This design was run with a modified .lib file in place of the original IHP SG13G2 PDK's. Gate delays, capacitances and power were changed (see the excerpt below), so these are not the results of the original IHP SG13G2. The PDK's .lef, .gds and wire RC files are unchanged.

$ cat config.mk
export PLATFORM = ihp-sg13g2
export DESIGN_NAME = uart_tx_engine
export DESIGN_NICKNAME = d
export VERILOG_FILES = /design/src/rtl/uart_tx_engine.sv
export SDC_FILE = /design/constraint.sdc
export NUM_CORES = 1
export LEC_CHECK = 0
export BUFFER_PORTS_ARGS = -buffer_cell sg13g2_buf_4
export CAP_MARGIN = 20
export CORE_AREA = 17 17 191 194
export CTS_BUF_LIST = sg13g2_buf_16
export DETAILED_ROUTE_END_ITERATION = 6
export DIE_AREA = 0 0 208 211
export GPL_TIMING_DRIVEN = 0
export LIB_FILES = /design/modified/sg13g2_stdcell_typ_1p20V_25C.lib
export PLACE_DENSITY = 0.68
export SKIP_CTS_REPAIR_TIMING = 1
export SKIP_LAST_GASP = 1
export SLEW_MARGIN = 20
export SYNTH_ARGS = -nofsm -noshare
export SYNTH_HDL_FRONTEND = slang
export SYNTH_SLANG_ARGS = --single-unit
$ cat constraint.sdc
create_clock -name PCLK -period 1.9 [get_ports PCLK]
set_clock_uncertainty 0.05 [all_clocks]
set_input_delay 0 -clock PCLK [delete_from_list [all_inputs] [get_ports PCLK]]
set_output_delay 0 -clock PCLK [all_outputs]
set_load 0.005 [all_outputs]
$ cat src/rtl/uart_tx_engine.sv
// UART transmit path: TX FIFO plus LCR-formatted serialiser; start bit one cycle after a push is visible.
// Pushes into a full FIFO are dropped; a stalled tx_enable freezes the frame in place.
module uart_tx_engine #(
    parameter int DEPTH         = 16,
    parameter int TICKS_PER_BIT = 16
) (
    input  logic       PCLK,
    input  logic       PRESETn,
    input  logic       tx_fifo_we,
    input  logic [7:0] PWDATA,
    input  logic       tx_fifo_clr,
    input  logic       tx_enable,
    input  logic [7:0] LCR,
    output logic [4:0] tx_fifo_count,
    output logic       tx_fifo_empty,
    output logic       tx_fifo_full,
    output logic       tx_busy,
    output logic       TXD
);
    localparam int         AW        = (DEPTH > 1) ? $clog2(DEPTH) : 1;
    localparam logic [4:0] DEPTH_W   = 5'(DEPTH);
    localparam logic [3:0] LAST_TICK = 4'(TICKS_PER_BIT - 1);

    typedef enum logic [2:0] {IDLE, START, DATA, PARITY, STOP} state_t;

    state_t        state;
    logic [7:0]    mem [DEPTH];
    logic [AW-1:0] rd_ptr, wr_ptr;
    logic [3:0]    tick_cnt;
    logic [2:0]    bit_cnt;
    logic [7:0]    shift;
    logic [3:0]    lcr_l;
    logic          par_bit, stop2, line;

    logic          bit_end, last_stop, pop, push_ok, head_par;
    logic [7:0]    head, head_mask;
    logic [4:0]    count_nxt;
    logic          unused_lcr7;

    assign unused_lcr7 = LCR[7];

    function automatic logic drv(input logic brk, input logic v);
        return brk ? 1'b0 : v;
    endfunction

    always_comb begin
        bit_end   = tx_enable && (tick_cnt == LAST_TICK);
        last_stop = !lcr_l[2] || stop2;
        pop       = (tx_fifo_count != 5'd0) &&
                    ((state == IDLE) || (state == STOP && bit_end && last_stop));
        push_ok   = tx_fifo_we && !tx_fifo_full;
        head      = mem[rd_ptr];
        case (LCR[1:0])
            2'd0:    head_mask = 8'h1F;
            2'd1:    head_mask = 8'h3F;
            2'd2:    head_mask = 8'h7F;
            default: head_mask = 8'hFF;
        endcase
        // Parity is resolved at the pop so only the latched frame settings matter later.
        if (LCR[5])
            head_par = ~LCR[4];
        else if (LCR[4])
            head_par = ^(head & head_mask);
        else
            head_par = ~^(head & head_mask);
        if (tx_fifo_clr)
            count_nxt = 5'd0;
        else
            count_nxt = tx_fifo_count + {4'd0, push_ok} - {4'd0, pop};
    end

    always_ff @(posedge PCLK) begin
        if (push_ok && !tx_fifo_clr)
            mem[wr_ptr] <= PWDATA;
    end

    always_ff @(posedge PCLK or negedge PRESETn) begin
        if (!PRESETn) begin
            rd_ptr        <= '0;
            wr_ptr        <= '0;
            tx_fifo_count <= 5'd0;
            tx_fifo_empty <= 1'b1;
            tx_fifo_full  <= 1'b0;
        end else begin
            if (tx_fifo_clr) begin
                rd_ptr <= '0;
                wr_ptr <= '0;
            end else begin
                if (push_ok) wr_ptr <= wr_ptr + AW'(1);
                if (pop)     rd_ptr <= rd_ptr + AW'(1);
            end
            tx_fifo_count <= count_nxt;
            tx_fifo_empty <= (count_nxt == 5'd0);
            tx_fifo_full  <= (count_nxt == DEPTH_W);
        end
    end

    always_ff @(posedge PCLK or negedge PRESETn) begin
        if (!PRESETn) begin
            state    <= IDLE;
            tick_cnt <= 4'd0;
            bit_cnt  <= 3'd0;
            shift    <= 8'd0;
            lcr_l    <= 4'd0;
            par_bit  <= 1'b0;
            stop2    <= 1'b0;
            line     <= 1'b1;
            TXD      <= 1'b1;
            tx_busy  <= 1'b0;
        end else begin
            // Break overrides the line level without disturbing the frame underneath.
            TXD <= drv(LCR[6], line);
            if (pop) begin
                state    <= START;
                shift    <= head;
                lcr_l    <= LCR[3:0];
                par_bit  <= head_par;
                tick_cnt <= 4'd0;
                bit_cnt  <= 3'd0;
                stop2    <= 1'b0;
                line     <= 1'b0;
                TXD      <= 1'b0;
                tx_busy  <= 1'b1;
            end else if (state != IDLE && tx_enable) begin
                if (!bit_end) begin
                    tick_cnt <= tick_cnt + 4'd1;
                end else begin
                    tick_cnt <= 4'd0;
                    case (state)
                        START: begin
                            state <= DATA;
                            line  <= shift[0];
                            TXD   <= drv(LCR[6], shift[0]);
                        end
                        DATA: begin
                            if (bit_cnt == {1'b0, lcr_l[1:0]} + 3'd4) begin
                                if (lcr_l[3]) begin
                                    state <= PARITY;
                                    line  <= par_bit;
                                    TXD   <= drv(LCR[6], par_bit);
                                end else begin
                                    state <= STOP;
                                    line  <= 1'b1;
                                    TXD   <= drv(LCR[6], 1'b1);
                                end
                            end else begin
                                shift   <= {1'b0, shift[7:1]};
                                bit_cnt <= bit_cnt + 3'd1;
                                line    <= shift[1];
                                TXD     <= drv(LCR[6], shift[1]);
                            end
                        end
                        PARITY: begin
                            state <= STOP;
                            line  <= 1'b1;
                            TXD   <= drv(LCR[6], 1'b1);
                        end
                        STOP: begin
                            if (!last_stop) begin
                                stop2 <= 1'b1;
                            end else begin
                                state   <= IDLE;
                                tx_busy <= 1'b0;
                            end
                        end
                        default: state <= IDLE;
                    endcase
                end
            end
        end
    end
endmodule

$ cat ihp-sg13g2_excerpts/config.mk
# From ihp-sg13g2/config.mk (excerpt)
# A value set with ?= is a default, which the design's own settings replace.
export DONT_USE_CELLS += \
sg13g2_lgcp_1 \
sg13g2_sighold \
sg13g2_slgcp_1 \
sg13g2_dfrbp_2
export CORE_MARGIN ?= 17.5
export PLACE_DENSITY ?= 0.65
export MIN_ROUTING_LAYER    ?= Metal2
export MAX_ROUTING_LAYER    ?= Metal5
$ cat ihp-sg13g2_excerpts/tech.lef
# From ihp-sg13g2/lef/sg13g2_tech.lef (excerpt)
LAYER Metal2
  TYPE ROUTING ;
  DIRECTION VERTICAL ;
  PITCH 0.48 ;
  WIDTH 0.20 ;
END Metal2
LAYER Metal3
  TYPE ROUTING ;
  DIRECTION HORIZONTAL ;
  PITCH 0.42 ;
  WIDTH 0.20 ;
END Metal3
LAYER Metal4
  TYPE ROUTING ;
  DIRECTION VERTICAL ;
  PITCH 0.48 ;
  WIDTH 0.20 ;
END Metal4
LAYER Metal5
  TYPE ROUTING ;
  DIRECTION HORIZONTAL ;
  PITCH 0.42 ;
  WIDTH 0.20 ;
END Metal5
# From ihp-sg13g2/lef/sg13g2_stdcell.lef (excerpt)
SITE CoreSite
  CLASS CORE ;
  SIZE 0.48 BY 3.78 ;
END CoreSite
$ cat ihp-sg13g2_excerpts/setRC.tcl
# From ihp-sg13g2/setRC.tcl (excerpt)
# kohm/um and pF/um, for estimates until the routed wires are extracted.
set_layer_rc -layer Metal2 -resistance 2.53519E-03 -capacitance 1.69121E-04
set_layer_rc -layer Metal3 -resistance 1.54329E-03 -capacitance 1.82832E-04
set_layer_rc -layer Metal4 -resistance 6.31424E-04 -capacitance 1.66454E-04
set_layer_rc -layer Metal5 -resistance 6.84051E-04 -capacitance 8.57431E-05
set_wire_rc -signal -resistance 2.07259E-03 -capacitance 1.73072E-04
set_wire_rc -clock -resistance 2.48603E-03 -capacitance 1.44812E-04
$ cat ihp-sg13g2_excerpts/modified/cells.lib
/* modified .lib (not the original values) */
/* An excerpt, not the whole library; the values are the modified ones that the flow read. It holds,
   for a selection of cell families, the type with the most instances after synthesis (run 1). Some
   cells of the worst setup path after layout (run 1) are included. Some of that path's arcs have
   their delay table, with only the index points near the path's slews and loads. Of an arc's
   conditions, only those that set its delay on the path are kept. Further tables are examples, with
   their first few index points only. Other cells, attributes and tables are omitted. */
/* /design/modified/sg13g2_stdcell_typ_1p20V_25C.lib (modified) */
library (sg13g2_stdcell_typ_1p20V_25C) {
  delay_model : table_lookup;
  capacitive_load_unit (1,pf);
  leakage_power_unit : "1pW";
  time_unit : "1ns";
  voltage_unit : "1V";
  nom_voltage : 1.2;
  power_lut_template (POWER_7x7ds1) {
    variable_1 : input_transition_time;
    variable_2 : total_output_net_capacitance;
  }
  lu_table_template (TIMING_DELAY_7x7ds1) {
    variable_1 : input_net_transition;
    variable_2 : total_output_net_capacitance;
  }
  power_lut_template (passive_POWER_7x1ds1) {
    variable_1 : input_transition_time;
  }
  cell (sg13g2_a22oi_1) {
    area : 10.8486;
    cell_leakage_power : 111.092;
    pin (Y) {
      direction : "output";
      function : "!((A1*A2)+(B1*B2))";
      max_capacitance : 0.3;
      timing () {
        related_pin : "B1";
        timing_sense : negative_unate;
        timing_type : combinational;
        when : "(A1 * !A2)";
        cell_rise (TIMING_DELAY_7x7ds1) {
          index_1 ("0.0186, 0.0966");
          index_2 ("0.001, 0.0234");
          values ( \
            "0.0541616, 0.179821", \
            "0.0832139, 0.213966" \
          );
        }
      }
    }
    pin (A1) {
      direction : "input";
      capacitance : 0.00276221;
      rise_capacitance : 0.00274171;
      fall_capacitance : 0.00278272;
    }
    pin (A2) {
      direction : "input";
      capacitance : 0.00275516;
      rise_capacitance : 0.00280088;
      fall_capacitance : 0.00270945;
    }
    pin (B1) {
      direction : "input";
      capacitance : 0.0027037;
      rise_capacitance : 0.00282579;
      fall_capacitance : 0.00258162;
    }
    pin (B2) {
      direction : "input";
      capacitance : 0.0026837;
      rise_capacitance : 0.00274012;
      fall_capacitance : 0.00262728;
    }
  }
  cell (sg13g2_and2_1) {
    area : 9.072;
    cell_leakage_power : 176.141;
    pin (X) {
      direction : "output";
      function : "(A*B)";
      max_capacitance : 0.3;
      timing () {
        related_pin : "A";
        timing_sense : positive_unate;
        timing_type : combinational;
        cell_rise (TIMING_DELAY_7x7ds1) {
          index_1 ("0.0186, 0.0966, 0.174");
          index_2 ("0.001, 0.0234");
          values ( \
            "0.0490601, 0.0999607", \
            "0.0728805, 0.124501", \
            "0.0885121, 0.140744" \
          );
        }
      }
    }
    pin (A) {
      direction : "input";
      capacitance : 0.00246628;
      rise_capacitance : 0.00246804;
      fall_capacitance : 0.00246452;
    }
    pin (B) {
      direction : "input";
      capacitance : 0.00246004;
      rise_capacitance : 0.00251181;
      fall_capacitance : 0.00240826;
    }
  }
  cell (sg13g2_buf_1) {
    area : 7.2576;
    cell_leakage_power : 97.079;
    pin (X) {
      direction : "output";
      function : "A";
      max_capacitance : 0.3;
      timing () {
        related_pin : "A";
        timing_sense : positive_unate;
        timing_type : combinational;
        cell_rise (TIMING_DELAY_7x7ds1) {
          index_1 ("0.0186, 0.0966");
          index_2 ("0.0648, 0.108, 0.18");
          values ( \
            "0.131567, 0.200052, 0.314194", \
            "0.150873, 0.219464, 0.33355" \
          );
        }
      }
      internal_power () {
        related_pin : "A";
        rise_power (POWER_7x7ds1) {
          index_1 ("0.0186, 0.0966, 0.174");
          index_2 ("0.001, 0.0234");
          values ( \
            "0.00622872, 0.00667562", \
            "0.00593292, 0.00629923", \
            "0.00597433, 0.00624305" \
          );
        }
      }
    }
    pin (A) {
      direction : "input";
      capacitance : 0.00181071;
      rise_capacitance : 0.00183418;
      fall_capacitance : 0.00178724;
    }
  }
  cell (sg13g2_dfrbpq_1) {
    area : 48.9888;
    cell_leakage_power : 459.464;
    pin (Q) {
      direction : "output";
      function : "IQ";
      max_capacitance : 0.3;
      timing () {
        related_pin : "CLK";
        timing_sense : non_unate;
        timing_type : rising_edge;
        cell_rise (TIMING_DELAY_7x7ds1) {
          index_1 ("0.0186, 0.0966");
          index_2 ("0.001, 0.0234, 0.039");
          values ( \
            "0.0828454, 0.117425, 0.140382", \
            "0.102758, 0.137642, 0.160661" \
          );
        }
      }
    }
    pin (CLK) {
      direction : "input";
      capacitance : 0.00299125;
      rise_capacitance : 0.0032069;
      fall_capacitance : 0.00273967;
      internal_power () {
        rise_power (passive_POWER_7x1ds1) {
          index_1 ("0.0186, 0.0966");
          values ( \
            "0.00751182, 0.00724914" \
          );
        }
      }
    }
    pin (D) {
      direction : "input";
      capacitance : 0.00153319;
      rise_capacitance : 0.00152229;
      fall_capacitance : 0.0015441;
    }
    pin (RESET_B) {
      direction : "input";
      capacitance : 0.00549359;
      rise_capacitance : 0.00550432;
      fall_capacitance : 0.00548465;
    }
    ff (IQ,IQN) {
      clear : "RESET_B'";
      clocked_on : "CLK";
      next_state : "D";
    }
  }
  cell (sg13g2_inv_1) {
    area : 5.4432;
    cell_leakage_power : 74.3438;
    pin (Y) {
      direction : "output";
      function : "!(A)";
      max_capacitance : 0.3;
      timing () {
        related_pin : "A";
        timing_sense : negative_unate;
        timing_type : combinational;
        cell_rise (TIMING_DELAY_7x7ds1) {
          index_1 ("0.0186, 0.0966, 0.174");
          index_2 ("0.001, 0.0234");
          values ( \
            "0.0123388, 0.0509381", \
            "0.0239, 0.0764274", \
            "0.0296756, 0.096618" \
          );
        }
      }
    }
    pin (A) {
      direction : "input";
      capacitance : 0.00209324;
      rise_capacitance : 0.00213102;
      fall_capacitance : 0.00205547;
    }
  }
  cell (sg13g2_mux2_1) {
    area : 18.144;
    cell_leakage_power : 285.753;
    pin (X) {
      direction : "output";
      function : "(!S*A0)+(S*A1)";
      max_capacitance : 0.3;
      internal_power () {
        related_pin : "S";
        rise_power (POWER_7x7ds1) {
          index_1 ("0.0186, 0.0966");
          index_2 ("0.001, 0.0234, 0.039");
          values ( \
            "0.00971214, 0.0101194, 0.0101488", \
            "0.00961441, 0.010001, 0.0100635" \
          );
        }
      }
    }
    pin (A0) {
      direction : "input";
      capacitance : 0.00247469;
      rise_capacitance : 0.00251248;
      fall_capacitance : 0.00243689;
    }
    pin (A1) {
      direction : "input";
      capacitance : 0.0025673;
      rise_capacitance : 0.00260494;
      fall_capacitance : 0.00252966;
    }
    pin (S) {
      direction : "input";
      capacitance : 0.00449478;
      rise_capacitance : 0.00453597;
      fall_capacitance : 0.00445359;
    }
  }
  cell (sg13g2_mux4_1) {
    area : 38.1024;
    pin (X) {
      direction : "output";
      function : "(A0*(!S0*!S1))+(A1*(S0*!S1))+(A2*(!S0*S1))+(A3*(S0*S1))";
      max_capacitance : 0.3;
      timing () {
        related_pin : "S0";
        timing_sense : negative_unate;
        timing_type : combinational;
        when : "(A2 * !A3 * S1)";
        cell_fall (TIMING_DELAY_7x7ds1) {
          index_1 ("0.174, 0.3294");
          index_2 ("0.001, 0.0234");
          values ( \
            "0.135036, 0.177008", \
            "0.154361, 0.196233" \
          );
        }
      }
    }
    pin (A0) {
      direction : "input";
      capacitance : 0.00247634;
      rise_capacitance : 0.00251503;
      fall_capacitance : 0.00243764;
    }
    pin (A1) {
      direction : "input";
      capacitance : 0.00245617;
      rise_capacitance : 0.00249249;
      fall_capacitance : 0.00241986;
    }
    pin (A2) {
      direction : "input";
      capacitance : 0.00247513;
      rise_capacitance : 0.00251229;
      fall_capacitance : 0.00243798;
    }
    pin (A3) {
      direction : "input";
      capacitance : 0.0025301;
      rise_capacitance : 0.00256622;
      fall_capacitance : 0.00249398;
    }
    pin (S0) {
      direction : "input";
      capacitance : 0.00734141;
      rise_capacitance : 0.00874929;
      fall_capacitance : 0.00593354;
    }
    pin (S1) {
      direction : "input";
      capacitance : 0.00446606;
      rise_capacitance : 0.00451524;
      fall_capacitance : 0.00441689;
    }
  }
  cell (sg13g2_nand2_1) {
    area : 7.2576;
    cell_leakage_power : 82.0581;
    pin (Y) {
      direction : "output";
      function : "!(A*B)";
      max_capacitance : 0.3;
    }
    pin (A) {
      direction : "input";
      capacitance : 0.0023376;
      rise_capacitance : 0.00237139;
      fall_capacitance : 0.00230382;
    }
    pin (B) {
      direction : "input";
      capacitance : 0.00241228;
      rise_capacitance : 0.00250778;
      fall_capacitance : 0.00231676;
    }
  }
  cell (sg13g2_nand3_1) {
    area : 9.072;
    pin (Y) {
      direction : "output";
      function : "!(A*B*C)";
      max_capacitance : 0.3;
      timing () {
        related_pin : "B";
        timing_sense : negative_unate;
        timing_type : combinational;
        cell_fall (TIMING_DELAY_7x7ds1) {
          index_1 ("0.0186, 0.0966, 0.174");
          index_2 ("0.001, 0.0234, 0.039");
          values ( \
            "0.0346546, 0.122618, 0.183069", \
            "0.0515456, 0.144992, 0.205748", \
            "0.062684, 0.165497, 0.227313" \
          );
        }
      }
    }
    pin (A) {
      direction : "input";
      capacitance : 0.00233261;
      rise_capacitance : 0.00236175;
      fall_capacitance : 0.00230348;
    }
    pin (B) {
      direction : "input";
      capacitance : 0.00243769;
      rise_capacitance : 0.00252308;
      fall_capacitance : 0.0023523;
    }
    pin (C) {
      direction : "input";
      capacitance : 0.00241313;
      rise_capacitance : 0.0025112;
      fall_capacitance : 0.00231505;
    }
  }
  cell (sg13g2_nor2_1) {
    area : 7.2576;
    cell_leakage_power : 86.2404;
    pin (Y) {
      direction : "output";
      function : "!(A+B)";
      max_capacitance : 0.3;
    }
    pin (A) {
      direction : "input";
      capacitance : 0.00304068;
      rise_capacitance : 0.00301218;
      fall_capacitance : 0.00306918;
    }
    pin (B) {
      direction : "input";
      capacitance : 0.00291906;
      rise_capacitance : 0.00299277;
      fall_capacitance : 0.00284534;
    }
  }
  cell (sg13g2_nor3_1) {
    area : 9.072;
    pin (Y) {
      direction : "output";
      function : "!(A+B+C)";
      max_capacitance : 0.3;
      timing () {
        related_pin : "B";
        timing_sense : negative_unate;
        timing_type : combinational;
        cell_fall (TIMING_DELAY_7x7ds1) {
          index_1 ("0.174, 0.3294, 0.6408");
          index_2 ("0.001, 0.0234");
          values ( \
            "0.0485425, 0.107919", \
            "0.0628829, 0.144064", \
            "0.0816272, 0.19671" \
          );
        }
      }
    }
    pin (A) {
      direction : "input";
      capacitance : 0.00301098;
      rise_capacitance : 0.00297013;
      fall_capacitance : 0.00305182;
    }
    pin (B) {
      direction : "input";
      capacitance : 0.00302226;
      rise_capacitance : 0.00301265;
      fall_capacitance : 0.00303188;
    }
    pin (C) {
      direction : "input";
      capacitance : 0.00289876;
      rise_capacitance : 0.00297618;
      fall_capacitance : 0.00282134;
    }
  }
  cell (sg13g2_o21ai_1) {
    area : 9.072;
    cell_leakage_power : 116.509;
    pin (Y) {
      direction : "output";
      function : "!((A1+A2)*B1)";
      max_capacitance : 0.3;
      timing () {
        related_pin : "A1";
        timing_sense : negative_unate;
        timing_type : combinational;
        cell_rise (TIMING_DELAY_7x7ds1) {
          index_1 ("0.0186, 0.0966, 0.174");
          index_2 ("0.001, 0.0234, 0.039");
          values ( \
            "0.051468, 0.172193, 0.254858", \
            "0.0734182, 0.197145, 0.280027", \
            "0.0876907, 0.218499, 0.301685" \
          );
        }
      }
    }
    pin (A1) {
      direction : "input";
      capacitance : 0.00330412;
      rise_capacitance : 0.0033949;
      fall_capacitance : 0.00321334;
    }
    pin (A2) {
      direction : "input";
      capacitance : 0.00327379;
      rise_capacitance : 0.00345699;
      fall_capacitance : 0.00309059;
    }
    pin (B1) {
      direction : "input";
      capacitance : 0.00314544;
      rise_capacitance : 0.00323363;
      fall_capacitance : 0.00305725;
    }
  }
  cell (sg13g2_or4_1) {
    area : 14.5152;
    cell_leakage_power : 105.493;
    pin (X) {
      direction : "output";
      function : "(A+B+C+D)";
      max_capacitance : 0.3;
      timing () {
        related_pin : "A";
        timing_sense : positive_unate;
        timing_type : combinational;
        cell_rise (TIMING_DELAY_7x7ds1) {
          index_1 ("0.0186, 0.0966, 0.174");
          index_2 ("0.001, 0.0234");
          values ( \
            "0.0668745, 0.135819", \
            "0.109524, 0.178317", \
            "0.138995, 0.209011" \
          );
        }
      }
    }
    pin (A) {
      direction : "input";
      capacitance : 0.00222555;
      rise_capacitance : 0.00223688;
      fall_capacitance : 0.00221422;
    }
    pin (B) {
      direction : "input";
      capacitance : 0.00214755;
      rise_capacitance : 0.00217774;
      fall_capacitance : 0.00211737;
    }
    pin (C) {
      direction : "input";
      capacitance : 0.00211938;
      rise_capacitance : 0.00216322;
      fall_capacitance : 0.00207554;
    }
    pin (D) {
      direction : "input";
      capacitance : 0.00204877;
      rise_capacitance : 0.00213845;
      fall_capacitance : 0.00195909;
    }
  }
  cell (sg13g2_tiehi) {
    area : 7.2576;
    cell_leakage_power : 55.1628;
    pin (L_HI) {
      direction : "output";
      function : "1";
    }
  }
  cell (sg13g2_xnor2_1) {
    area : 14.5152;
    cell_leakage_power : 241.511;
    pin (Y) {
      direction : "output";
      function : "!(A^B)";
      max_capacitance : 0.3;
    }
    pin (A) {
      direction : "input";
      capacitance : 0.00416012;
      rise_capacitance : 0.00418469;
      fall_capacitance : 0.00413556;
    }
    pin (B) {
      direction : "input";
      capacitance : 0.00376535;
      rise_capacitance : 0.00378111;
      fall_capacitance : 0.00374959;
    }
  }
  cell (sg13g2_xor2_1) {
    area : 14.5152;
    pin (X) {
      direction : "output";
      function : "(A^B)";
      max_capacitance : 0.3;
      timing () {
        related_pin : "B";
        timing_sense : positive_unate;
        timing_type : combinational;
        when : "!A";
        cell_fall (TIMING_DELAY_7x7ds1) {
          index_1 ("0.0186, 0.0966");
          index_2 ("0.001, 0.0234");
          values ( \
            "0.0663909, 0.116338", \
            "0.091986, 0.143118" \
          );
        }
      }
    }
    pin (A) {
      direction : "input";
      capacitance : 0.0042515;
      rise_capacitance : 0.0043021;
      fall_capacitance : 0.00420089;
    }
    pin (B) {
      direction : "input";
      capacitance : 0.00380035;
      rise_capacitance : 0.00386041;
      fall_capacitance : 0.00374029;
    }
  }
}
Results with the modified .lib:
-- Word level (Yosys, flattened, before mapping)
Memory sizes are Yosys's and may differ from the RTL's.
Cells that the tools add are included.
- register bits after elaboration: 42
- latch bits: 0
- RAM bits: 128
- memory bits (read-only): 0
- bits of input ports: 21
- output and inout port bits: 9
- logic and storage cells: 127
- memories kept: 1
- $add $sub $neg: 7
- $mul: 0
- divide/modulo/power cells: 0
- $lt $le $gt $ge: 0
- equality and inequality tests: 13
- shifts and indexed selects: 0
- muxes and demuxes: 57
- bitwise operators: 2
- reductions and logical operators: 32
- memory list (memory ; words ; width ; rd ports ; clocked after memory_dff ; wr ports ; line ; text):
    mem ; 16 ; 8 ; 1 ; 0 ; 1 ; 27 ; logic [7:0] mem [DEPTH];
- operators by type and width (cell ; number):
    $mux 8 ; 5
    $mux 3 ; 11
    $mux 1 ; 29
    $mux 4 ; 7
    $pmux 8 s3 ; 1
    $reduce_and 4->1 ; 4
    $reduce_bool 2->1 ; 7
    $add 4x1->4 const B ; 3
    $pmux 3 s4 ; 1
    $and 8x8->8 ; 1
    $reduce_xnor 8->1 ; 1
    $reduce_xor 8->1 ; 1
    $logic_and 1x1->1 ; 7
    $eq 3x2->1 const B ; 2
    $ne 3x3->1 const B ; 2
    $pmux 1 s3 ; 2
    $add 5x1->5 ; 1
    $eq 5x5->1 const B ; 1
    $logic_not 5->1 ; 1
    $mux 5 ; 1
    $reduce_bool 5->1 ; 1
    $sub 5x1->5 ; 1
    $eq 4x4->1 const B ; 1
    $reduce_bool 4->1 ; 1
    other kinds (16) ; 19

-- Depth between registers and ports, before layout
Gate-level depths: netlist (run 1).
- depth after elaboration: 9
- depth in mapped cells: 11
- mapped depth without buffers: 8

-- Least setup slack after synthesis (run 1)
Ideal clock, no wire load.
- kind: register to register
- from: register rd_ptr[0]
- to: register par_bit
- arrival: 0.933 ns
- data required time: 1.786 ns
- slack: 0.852 ns
- stages on the path, launching flop included: 11
- path buffers: 2
- clock period less this slack: 1.048 ns
- cells stage by stage: dfrbpq_1 buf_8 buf_1 mux4_1 mux4_1 xnor2_1 xnor2_1 xor2_1 and4_1 nor4_1 nand3_1
- word-level cells in the longest chain between the ends: 5
- RTL lines (what ; line ; text):
    from (decl) ; 28 ; logic [AW-1:0] rd_ptr, wr_ptr;
    from (signal assigned) ; 90 ; if (pop) rd_ptr <= rd_ptr + AW'(1);
    $mem_v2 16x8 (*) ; -- ;
    $and 8x8->8 (*) ; 63, 65 ;
    $reduce_xnor 8->1 / $reduce_xor 8->1 (equally long branches) ; 65, 63 ;
    $mux 1 (*) ; 62 ; else if (LCR[4])
    $mux 1 (*) ; 60 ; if (LCR[5])
    to (signal assigned) ; 117 ; par_bit <= head_par;
    to (decl) ; 33 ; logic par_bit, stop2, line;
Every way passes the cells marked *; elsewhere a longest branch is shown, timed or not.
A chain may end at the register's enable or synchronous reset.

-- Worst setup path after layout (run 1)
Same ends and word-level chain as after synthesis.

-- Use of the excerpt's cells after synthesis (run 1)
- cells by type (cell ; number ; area of all instances (sq um)):
    dfrbpq_1 ; 170 ; 8328.1
    mux2_1 ; 148 ; 2685.3
    buf_1 ; 48 ; 348.4
    nor2_1 ; 38 ; 275.8
    mux4_1 ; 37 ; 1409.8
    nand2_1 ; 19 ; 137.9
    inv_1 ; 19 ; 103.4
    xnor2_1 ; 16 ; 232.2
    xor2_1 ; 12 ; 174.2
    a22oi_1 ; 11 ; 119.3
    nor3_1 ; 11 ; 99.8
    and2_1 ; 10 ; 90.7
    nand3_1 ; 9 ; 81.6
    o21ai_1 ; 8 ; 72.6
    or4_1 ; 2 ; 29.0
    tiehi ; 1 ; 7.3
    other types (16) ; 59 ; 689.5
    total ; 618 ; 14884.9

-- Slew, load and delay along the final worst setup path (run 1)
With extracted wires. A load is pins plus wire; the timer also models wire resistance, so a delay can differ from the table's value at that load.
- kind: register to register
- launch clock arrival: 0.1390 ns
- arc by arc (cell ; arc ; edges ; input wire delay (ns) ; input slew (ns) ; fanout ; output load (pF) ; arc delay (ns)):
    dfrbpq_1 ; CLK->Q ; rise->rise ; 0.0000 ; 0.0124 ; 1 ; 0.0098 ; 0.0949
    buf_8 ; A->X ; rise->rise ; 0.0001 ; 0.0262 ; 8 ; 0.0881 ; 0.0522
    buf_8 ; A->X ; rise->rise ; 0.0027 ; 0.0321 ; 3 ; 0.0293 ; 0.0417
    buf_1 ; A->X ; rise->rise ; 0.0002 ; 0.0158 ; 8 ; 0.1091 ; 0.2000
    mux4_1 ; S0->X ; rise->fall ; 0.0014 ; 0.2540 ; 1 ; 0.0098 ; 0.1614
    a22oi_1 ; B1->Y ; fall->rise ; 0.0002 ; 0.0317 ; 2 ; 0.0137 ; 0.1304
    nand2_2 ; B->Y ; rise->fall ; 0.0002 ; 0.1405 ; 3 ; 0.0142 ; 0.0651
    xor2_1 ; B->X ; fall->fall ; 0.0001 ; 0.0438 ; 1 ; 0.0038 ; 0.0808
    a221oi_1 ; B1->Y ; fall->rise ; 0.0000 ; 0.0380 ; 4 ; 0.0204 ; 0.2623
    nor3_1 ; B->Y ; rise->fall ; 0.0005 ; 0.2939 ; 1 ; 0.0037 ; 0.0686
    nor4_1 ; A->Y ; fall->rise ; 0.0000 ; 0.0481 ; 1 ; 0.0043 ; 0.1120
    nand3_1 ; B->Y ; rise->fall ; 0.0000 ; 0.0903 ; 1 ; 0.0020 ; 0.0544
- arrival: 1.4684 ns
- data required time: 1.9257 ns
- slack: 0.4573 ns

Results with the modified .lib:
==> results of run 1 <==
## critical path, cell delays in order (launching register included)
cell      delay, ps
dfrbpq_1         90
buf_8            50
buf_8            40
buf_1           200
mux4_1          160
a22oi_1         130
nand2_2          70
xor2_1           80
a221oi_1        260
nor3_1           70
nor4_1          110
nand3_1          50
## Yosys cell counts (11+ instances only)
library cell / n / area (µm²)
buf_1: 48 / 348
nand2_1: 19 / 138
a22oi_1: 11 / 119
a21oi_1: 11 / 99.8
dfrbpq_1: 170 / 8330
nor2_1: 38 / 276
inv_1: 19 / 103
mux4_1: 37 / 1410
nor3_1: 11 / 99.8
xor2_1: 12 / 174
mux2_1: 148 / 2690
xnor2_1: 16 / 232
## cell usage in the layout, fill, tap and decap left out, types with 5 or more instances in the layout
master / n
nor4_1: 6
buf_16: 49
inv_1: 19
dlygate4sd3_1: 17
o21ai_1: 8
nor2_1: 38
buf_8: 5
tiehi: 128
nand2_1: 19
nand4_1: 5
a21oi_1: 11
buf_4: 21
a22oi_1: 11
mux2_1: 148
nand3_1: 9
buf_2: 5
xnor2_1: 16
mux4_1: 37
and2_1: 10
nor2b_1: 5
nor3_1: 11
inv_2: 10
dfrbpq_1: 170
nand2b_1: 5
buf_1: 79
xor2_1: 12
## registers in the layout (all words and copies together) (netlist names)
name           count
rd_ptr             4
tx_fifo_count      5
tx_fifo_full       1
mem              128
tick_cnt           4
bit_cnt            3
lcr_l              4
tx_fifo_empty      1
par_bit            1
tx_busy            1
line               1
wr_ptr             4
TXD                1
state              3
shift              8
stop2              1
## layout make-up
class | instances | area, µm²
inverter | 19 | 103
timing repair buffer | 67 | 778
clock inverter | 10 | 72.6
sequential | 170 | 8330
clock buffer | 49 | 2220
buffer | 60 | 541
fill | 1366 | 11200
multi-input combinational | 368 | 5910
tie | 128 | 929
## path summary, 6_finish.rpt
| kind | to | slack (ps) |
|---|---|---|
| setup / recovery | par_bit$_DFFE_PN0P_ | 460 |
| hold / removal | tick_cnt[0]$_DFFE_PN0P_ | 20 |
| setup reg to reg | par_bit$_DFFE_PN0P_ | 460 |
| hold reg to reg | mem[11][7]$_DFFE_PP_ | 110 |
| max in group asynchronous | tick_cnt[0]$_DFFE_PN0P_ | 1420 |
| min in group asynchronous | shift[6]$_DFFE_PN0P_ | 190 |
## through the flow
step                utilization, %  std cells  power (mW)  worst slack (ps)  hold slack (ps)
global route                  62.7        871        11.6               350             29.6
detailed placement            54.1        795        5.72               461             55.5
global placement              53.4        764        5.61               667             52.3
CTS                           61.7        854        11.2               456             -102
finish                        62.7        871        11.2               457             17.4
floorplan                        -        745        5.28               852             1.41
## routing by layer
| metal | vias to the layer above | GRT usage [%] | wire [µm] |
|---|---|---|---|
| Metal5 | - | 0 | 0 |
| Metal3 | 73 | 13.1 | 11700 |
| Metal4 | 0 | 0.0987 | 413 |
| Metal2 | 2515 | 21.4 | 15300 |
| Metal1 | 2734 | - | - |
## where the power goes
group          internal, mW  total, mW  switching [mW]
Clock                  4.11       5.42            1.31
Combinational          1.02       1.74           0.720
Sequential             3.83       4.01           0.179
Total                  8.96       11.2            2.21
## kinds of logic (layout without fill, tap and decap cells)
logic type | count (synthesis) | count (layout) | share of synthesized area [%]
compound gates | 35 | 35 | 2.40
simple gates | 120 | 120 | 7.03
other cells | 1 | 128 | 0.0488
buf+inv | 79 | 205 | 4.33
xor+xnor | 28 | 28 | 2.73
flops | 170 | 170 | 55.9
mux | 185 | 185 | 27.5
==> metrics.md, run 1 <==
| Metric | Value |
|---|---|
| Status | `complete, but fails checks` |
| Failing checks | `fanout limit` |
| Diodes inserted | `0` |
| Max-fanout violation count | `1` |
| H-tree depth | `5` |
| Vias in the first global route | `5676` |
| 1st-pass router iterations | `4` |
| Hold path startpoint | `tx_enable` |
| Final GP Congestion | `between 0.4 and 0.5` |
| CTS tree | `done` |
| DR vias/cell | `6.11` |
| RR Startpoint | `rd_ptr[0]$_DFFE_PN0P_` |
| Cell count after synthesis | `618` |
| Die Wd | `208 µm` |
| Tmin final | `roughly 1400 ps` |
| Num ports | `30` |
| Crit Path Category | `reg -> reg` |
| Final wirelength | `27400 µm` |
| First DRT Iteration DRCs | `277` |
| Peak supply drop | `5.67 mV` |
| Fin crit share | `75.9%` |
| Synth Register Bits | `170` |
| Die ar. | `43900 µm²` |
| Final number of hold-violating endpoints | `0` |
| Post-synthesis sequential area ratio | `55.9%` |
| Hold Path Depth | `5` |
| Synthesized area | `14900 µm²` |
| Worst hold path type | `in -> reg` |
| Post-route ant nets | `0` |
| Post-synth top flop | `dfrbpq_1` |
| Crit. Startpoint | `rd_ptr[0]$_DFFE_PN0P_` |
| Routed length per instance | `31.4 µm` |
| Crit start category | `flip-flop` |
| CP Data Arrival Time | `1470 ps` |
| Core area | `30100 µm²` |
| Antenna violations before repair | `0` |
| Clk slew on worst S/H paths | `10 ps` |
| Area delta synth->final | `26.8%` |
| Port bufs | `19` |
| Initial Utilization | `49.4%` |
| Area post-placement | `16300 µm²` |
| Required time worst endpoint | `1930 ps` |
| Hpwl dp | `18700 µm` |
| Pwr per Cell Area | `592 nW/µm²` |
| CP Capture Type | `flip-flop` |
| Tapcell count | `0` |
| Total grt overflow | `0` |
| Row count | `46` |
| Total GRT Usage | `8.46%` |
| Pin count of the biggest net entering global routing | `17` |
| Clk buf depth | `3` |
| Setup TNS | `0 ps` |
| # nets final | `roughly 900` |
| Max Fclk | `693 MHz` |
| Clock Sinks | `170` |
| Final instance area | `18900 µm²` |
| Max-cap violation count | `0` |
| Clock latency on the worst-skew pair | `140 ps` |
| DR DRC count | `0` |
| Fraction of layout cells with a size suffix above 1 | `10.7%` |
| Worst Reg-to-Reg Cells | `11` |
| Max-slew headroom | `88.3%` |
| Setup repair after global routing missed its margin | `no` |
| Die Ht | `211 µm` |
| Ys Warns | `1` |
| Leak | `a little over 800 nW` |
| Final setup violation count | `0` |
| Total CTS buffers | `49` |
| Synthesized area per cell | `24.1 µm²` |
| Crit Path Max Fanout | `8` |
| First-pass GRT wire length | `around 42000 µm` |
| Via count | `5322` |
| Synth unique cells | `32` |
| Worst Tran Pin Value | `slightly below 300 ps` |
| CTS root buf | `buf_16` |
| Final Max Slew Viols | `0` |
Note: power is estimated with default switching activity, not from simulation.
==> run 2: changes to the inputs <==
PLACE_DENSITY = 0.71   (was 0.68)
clock period = 1.2 ns   (was 1.9 ns; I/O delays follow)
Results with the modified .lib:
==> metrics.md, run 2 (synthesized netlist as in run 1, its figures left out) <==
| Metric | Value |
|---|---|
| Status | `complete, but fails checks` |
| Failing checks | `fanout limit` |
| H-tree depth | `5` |
| Max-fanout violation count | `1` |
| Crit Path Category | `reg -> reg` |
| Pwr Total | `17.7 mW` |
| Top reg by flops | `mem` |
| Die ar. | `43900 µm²` |
| CTS tree | `done` |
| Diodes inserted | `0` |
| Pin count of the biggest net entering global routing | `17` |
| Post-route ant nets | `0` |
| Clk buf depth | `3` |
| Largest registers | `mem: 128 flops, shift: 8 flops, tx_fifo_count: 5 flops` |
| Crit start category | `flip-flop` |
| Number of flip-flops in the largest register | `128` |
| Hpwl dp | `18500 µm` |
| Crit Path Max Fanout | `8` |
| Max-cap violation count | `0` |
| Vias in the first global route | `5702` |
| CTS root buf | `buf_16` |
| Clk slew on worst S/H paths | `10 ps` |
| Clock latency on the worst-skew pair | `around 140 ps` |
| Core area | `30100 µm²` |
| Worst Tran Pin Value | `between 200 and 250 ps` |
| Commonest non-fill, non-tap cell in the layout | `dfrbpq_1` |
| Routed length per instance | `~31 µm` |
| Leading cell types in the layout, fill and taps excluded | `169 x dfrbpq_1, 148 x mux2_1, 128 x tiehi` |
| Required time worst endpoint | `1230 ps` |
| Row count | `46` |
| Metal2 wire length | `roughly 15000 µm` |
| Port bufs | `19` |
| Metal4 Wirelength | `428 µm` |
| Total GRT Usage | `8.37%` |
| DR DRC count | `0` |
| Setup repair after global routing missed its margin | `yes` |
| 1st-pass router iterations | `4` |
| Peak supply drop | `12.4 mV` |
| Leak | `a little over 800 nW` |
| Final Max Slew Viols | `0` |
| Pwr per Cell Area | `roughly 930 nW/µm²` |
| Final wirelength | `27200 µm` |
| DR vias/cell | `between 6 and 7` |
| Total CTS buffers | `~50` |
| # nets final | `891` |
| Fin crit share | `97.3%` |
| Final setup violation count | `0` |
| CP Data Arrival Time | `around 1200 ps` |
| Num ports | `30` |
| Die Ht | `211 µm` |
| Worst hold path type | `in -> reg` |
| First-pass GRT wire length | `41300 µm` |
| Final GP Congestion | `0.444` |
| WL Metal3 | `11700 µm` |
| Max-slew headroom | `90.1%` |
| Post-Route Utilization | `63.1%` |
| Clock Sinks | `170` |
| Area delta synth->final | `27.7%` |
| Via count | `5309` |
| Die Wd | `roughly 210 µm` |
| Max Fclk | `856 MHz` |
| Total grt overflow | `0` |
| Tmin final | `1170 ps` |
| Antenna violations before repair | `0` |
| CP Capture Type | `flip-flop` |
| Fraction of layout cells with a size suffix above 1 | `11.5%` |
| Initial Utilization | `49.4%` |
| Final number of hold-violating endpoints | `0` |
| Tapcell count | `0` |
| First DRT Iteration DRCs | `248` |
==> run 2: per-stage QoR <==
step	hold slack, ps	instances	TNS [ps]	instance area, µm²	setup WS [ps]
finish	13.0	878	0	19000	31.8
CTS	-103	854	-231	18600	-231
detailed placement	52.4	795	-227	16300	-227
floorplan	1.41	745	0	15800	152
global route	14.4	878	-21.1	19000	-21.1
global placement	52.3	764	-32.2	16100	-32.2
==> run 2: final timing paths <==
kind / depth (start not counted) / to / from / slack (ps)
max reg2reg: 12 / par_bit$_DFFE_PN0P_ / rd_ptr[0]$_DFFE_PN0P_ / 30
max: 12 / par_bit$_DFFE_PN0P_ / rd_ptr[0]$_DFFE_PN0P_ / 30
min reg2reg: 2 / lcr_l[0]$_DFFE_PN0P_ / lcr_l[0]$_DFFE_PN0P_ / 100
min in group asynchronous: 3 / state[2]$_DFFE_PN0P_ / PRESETn / 190
min: 4 / tx_fifo_count[0]$_DFF_PN0_ / tx_fifo_we / 10
max in group asynchronous: 4 / wr_ptr[1]$_DFFE_PN0P_ / PRESETn / 730
==> run 2: final cells by class <==
class	instances	area (µm²)
clock buffer	49	2220
buffer	59	537
inverter	19	103
fill	1359	11100
tie	128	929
clock inverter	10	72.6
sequential	170	8330
timing repair buffer	75	905
multi-input combinational	368	5910
==> run 2: report_power, final <==
part           switching (mW)  internal [mW]
clock network            2.08           6.50
registers               0.293           6.07
logic                    1.14           1.66
==> run 2: critical path, cell delays in order, from the launching register on <==
cell and delay (ps):
dfrbpq_1 100, buf_8 50, buf_8 40, buf_4 90, mux4_1 140, a22oi_1 110
nand2_2 60, xor2_1 80, a221oi_1 130, buf_2 70, nor3_1 30, nor4_1 100
nand3_1 50
==> run 2: routing by layer <==
metal	vias to the layer above	GRT usage (%)	share of wire, %
Metal1	2758	-	-
Metal2	2466	21.2	56
Metal3	85	13.1	43
Metal4	0	0	1.6
Metal5	-	0	0
==> run 3: changes to the inputs <==
CTS_CLUSTER_SIZE = 8   (was default)
REMOVE_ABC_BUFFERS = 1   (was default)
Results with the modified .lib:
==> metrics.md, run 3 (synthesized netlist as in run 1, its figures left out) <==
| Metric | Value |
|---|---|
| Status | `complete, but fails checks` |
| Failing checks | `hold timing, fanout limit, setup timing` |
| Diodes inserted | `0` |
| Max-cap violation count | `0` |
| Final instance area | `18800 µm²` |
| Pin count of the biggest net entering global routing | `17` |
| Core area | `30100 µm²` |
| Metal4 Wirelength | `763 µm` |
| Setup repair after global routing missed its margin | `yes` |
| Max incr delay on CP | `190 ps` |
| Via count | `5314` |
| Clk slew on worst S/H paths | `10 ps` |
| Leak | `between 800 and 900 nW` |
| Final Max Slew Viols | `0` |
| H-tree depth | `5` |
| Row count | `46` |
| Total CTS buffers | `49` |
| Final wirelength | `26300 µm` |
| Most Crowded Layer GR | `Metal2` |
| Vias in the first global route | `5504` |
| Post-route ant nets | `0` |
| Commonest non-fill, non-tap cell in the layout | `dfrbpq_1` |
| Worst Tran Pin Value | `around 500 ps` |
| CTS tree | `done` |
| Final GP Congestion | `0.447` |
| CP Cell Sequence | `buf_2 -> buf_2 -> mux4_1 -> a22oi_1 -> nand2_1 -> a21o_1 -> a221oi_1 -> buf_2 -> nor3_1 -> nor4_1 -> nand3_1` |
| Final setup violation count | `1` |
| Max-slew headroom | `around 80%` |
| Area delta synth->final | `26.0%` |
| Max-fanout violation count | `1` |
| Die ar. | `43900 µm²` |
| Routed length per instance | `between 30 and 40 µm` |
| Multi-input gate area | `between 5000 and 6000 µm²` |
| First DRT Iteration DRCs | `229` |
| Tmin final | `1390 ps` |
| FILL cells | `1353` |
| Crit start category | `flip-flop` |
| Metal3 GRT Util | `between 10% and 20%` |
| Worst hold path type | `in -> reg` |
| Metal2 wire length | `14100 µm` |
| Total GRT Usage | `8.03%` |
| Largest registers | `mem: 128 flops, shift: 8 flops, tx_fifo_count: 5 flops` |
| CP Capture Type | `flip-flop` |
| Top reg by flops | `mem` |
| Clock latency on the worst-skew pair | `140 ps` |
| Number of flip-flops in the largest register | `128` |
| Clock Sinks | `170` |
| CTS root buf | `buf_16` |
| WL Metal3 | `11400 µm` |
| 1st-pass router iterations | `4` |
| Crit Path Category | `reg -> reg` |
| DR vias/cell | `6.27` |
| First-pass GRT wire length | `approximately 40000 µm` |
| DR DRC count | `0` |
| Place WS | `-417 ps` |
| Tapcell count | `0` |
| Most frequent CP cell | `buf_2` |
| Num ports | `30` |
| Initial Utilization | `49.4%` |
| Antenna violations before repair | `0` |
| Hpwl dp | `around 18000 µm` |
| Peak supply drop | `roughly 9.7 mV` |
| Final number of hold-violating endpoints | `2` |
| CP Data Arrival Time | `1420 ps` |
| Total grt overflow | `0` |
| Crit Path Max Fanout | `8` |
| Leading cell types in the layout, fill and taps excluded | `170 x dfrbpq_1, 148 x mux2_1, 128 x tiehi` |
| Sequential standard cell area | `8330 µm²` |
| Fin crit share | `116%` |
| Fraction of layout cells with a size suffix above 1 | `12.9%` |
| Slowest cell on crit path | `dfrbpq_1` |
| Metal4 usage | `0.109%` |
| # nets final | `860` |
| Max Fclk | `720 MHz` |
| Pwr per Cell Area | `~940 nW/µm²` |
| Clk buf depth | `3` |
| Hold Slack | `-0.407 ps` |
| Final setup margin | `-190 ps` |
| Area post-placement | `16000 µm²` |
| Die Wd | `208 µm` |
| Required time worst endpoint | `1230 ps` |
| Metal2 usage | `20.1%` |
| Die Ht | `approximately 210 µm` |
| Port bufs | `28` |
[run 3: cell types whose count changed in the layout (fill, tap and decap cells not counted), moves of 4 or more]
cell | before | now
buf_8 | 8 | 0
nor2_1 | 38 | 30
buf_4 | 24 | 28
nor2_2 | 1 | 9
buf_1 | 79 | 51
[run 3: layer usage]
layer	part of all wire, %	up-vias
Metal1	-	2705
Metal2	54	2513
Metal3	43	96
Metal4	2.9	0
Metal5	0	-
[run 3: final cells by class]
cell class,instances,area share [%]
Sequential cell,170,44.4
Multi-Input combinational cell,368,31.8
Tie cell,128,4.95
Clock inverter,10,0.387
Timing Repair Buffer,103,6.04
Inverter,19,0.551
Clock buffer,49,11.8
[run 3: path summary, 6_finish.rpt]
path / startpoint / endpoint / slack [ps] / cells past startpoint
setup / recovery: rd_ptr[0]$_DFFE_PN0P_ / par_bit$_DFFE_PN0P_ / -190 / 11
hold / removal: PWDATA[6] / mem[11][6]$_DFFE_PP_ / -0.4 / 3
setup reg to reg: rd_ptr[0]$_DFFE_PN0P_ / par_bit$_DFFE_PN0P_ / -190 / 11
hold reg to reg: mem[12][1]$_DFFE_PP_ / mem[12][1]$_DFFE_PP_ / 110 / 1
max in group asynchronous: PRESETn / tx_fifo_count[4]$_DFF_PN0_ / 700 / 4
min in group asynchronous: PRESETn / state[2]$_DFFE_PN0P_ / 210 / 3
[run 3: critical path: cells and delay by family, from the launching register on]
| family | cells | cell delay [ps] |
|---|---|---|
| AOI/OAI and AO/OA | 3 | 380 |
| buffers and inverters | 3 | 330 |
| DFF | 1 | 190 |
| muxes | 1 | 130 |
| and+or+nand+nor | 4 | 250 |
[run 3: power breakdown]
group	internal [mW]	switching [mW]
logic	1.55	1.04
clock network	6.50	2.06
registers	6.07	0.359
total	14.1	3.46
[run 3: through the flow]
step                hold WS (ps)  TNS [ps]  total power [mW]  instances  util, %
floorplan                  -17.9      -208              8.22        685        -
global placement            52.3     -4120              8.79        713     52.0
detailed placement          51.0     -2190              8.91        762     53.2
CTS                         -127     -2990              17.5        821     60.8
global route                1.47      -604              18.2        847     62.3
finish                    -0.407      -190              17.6        847     62.3
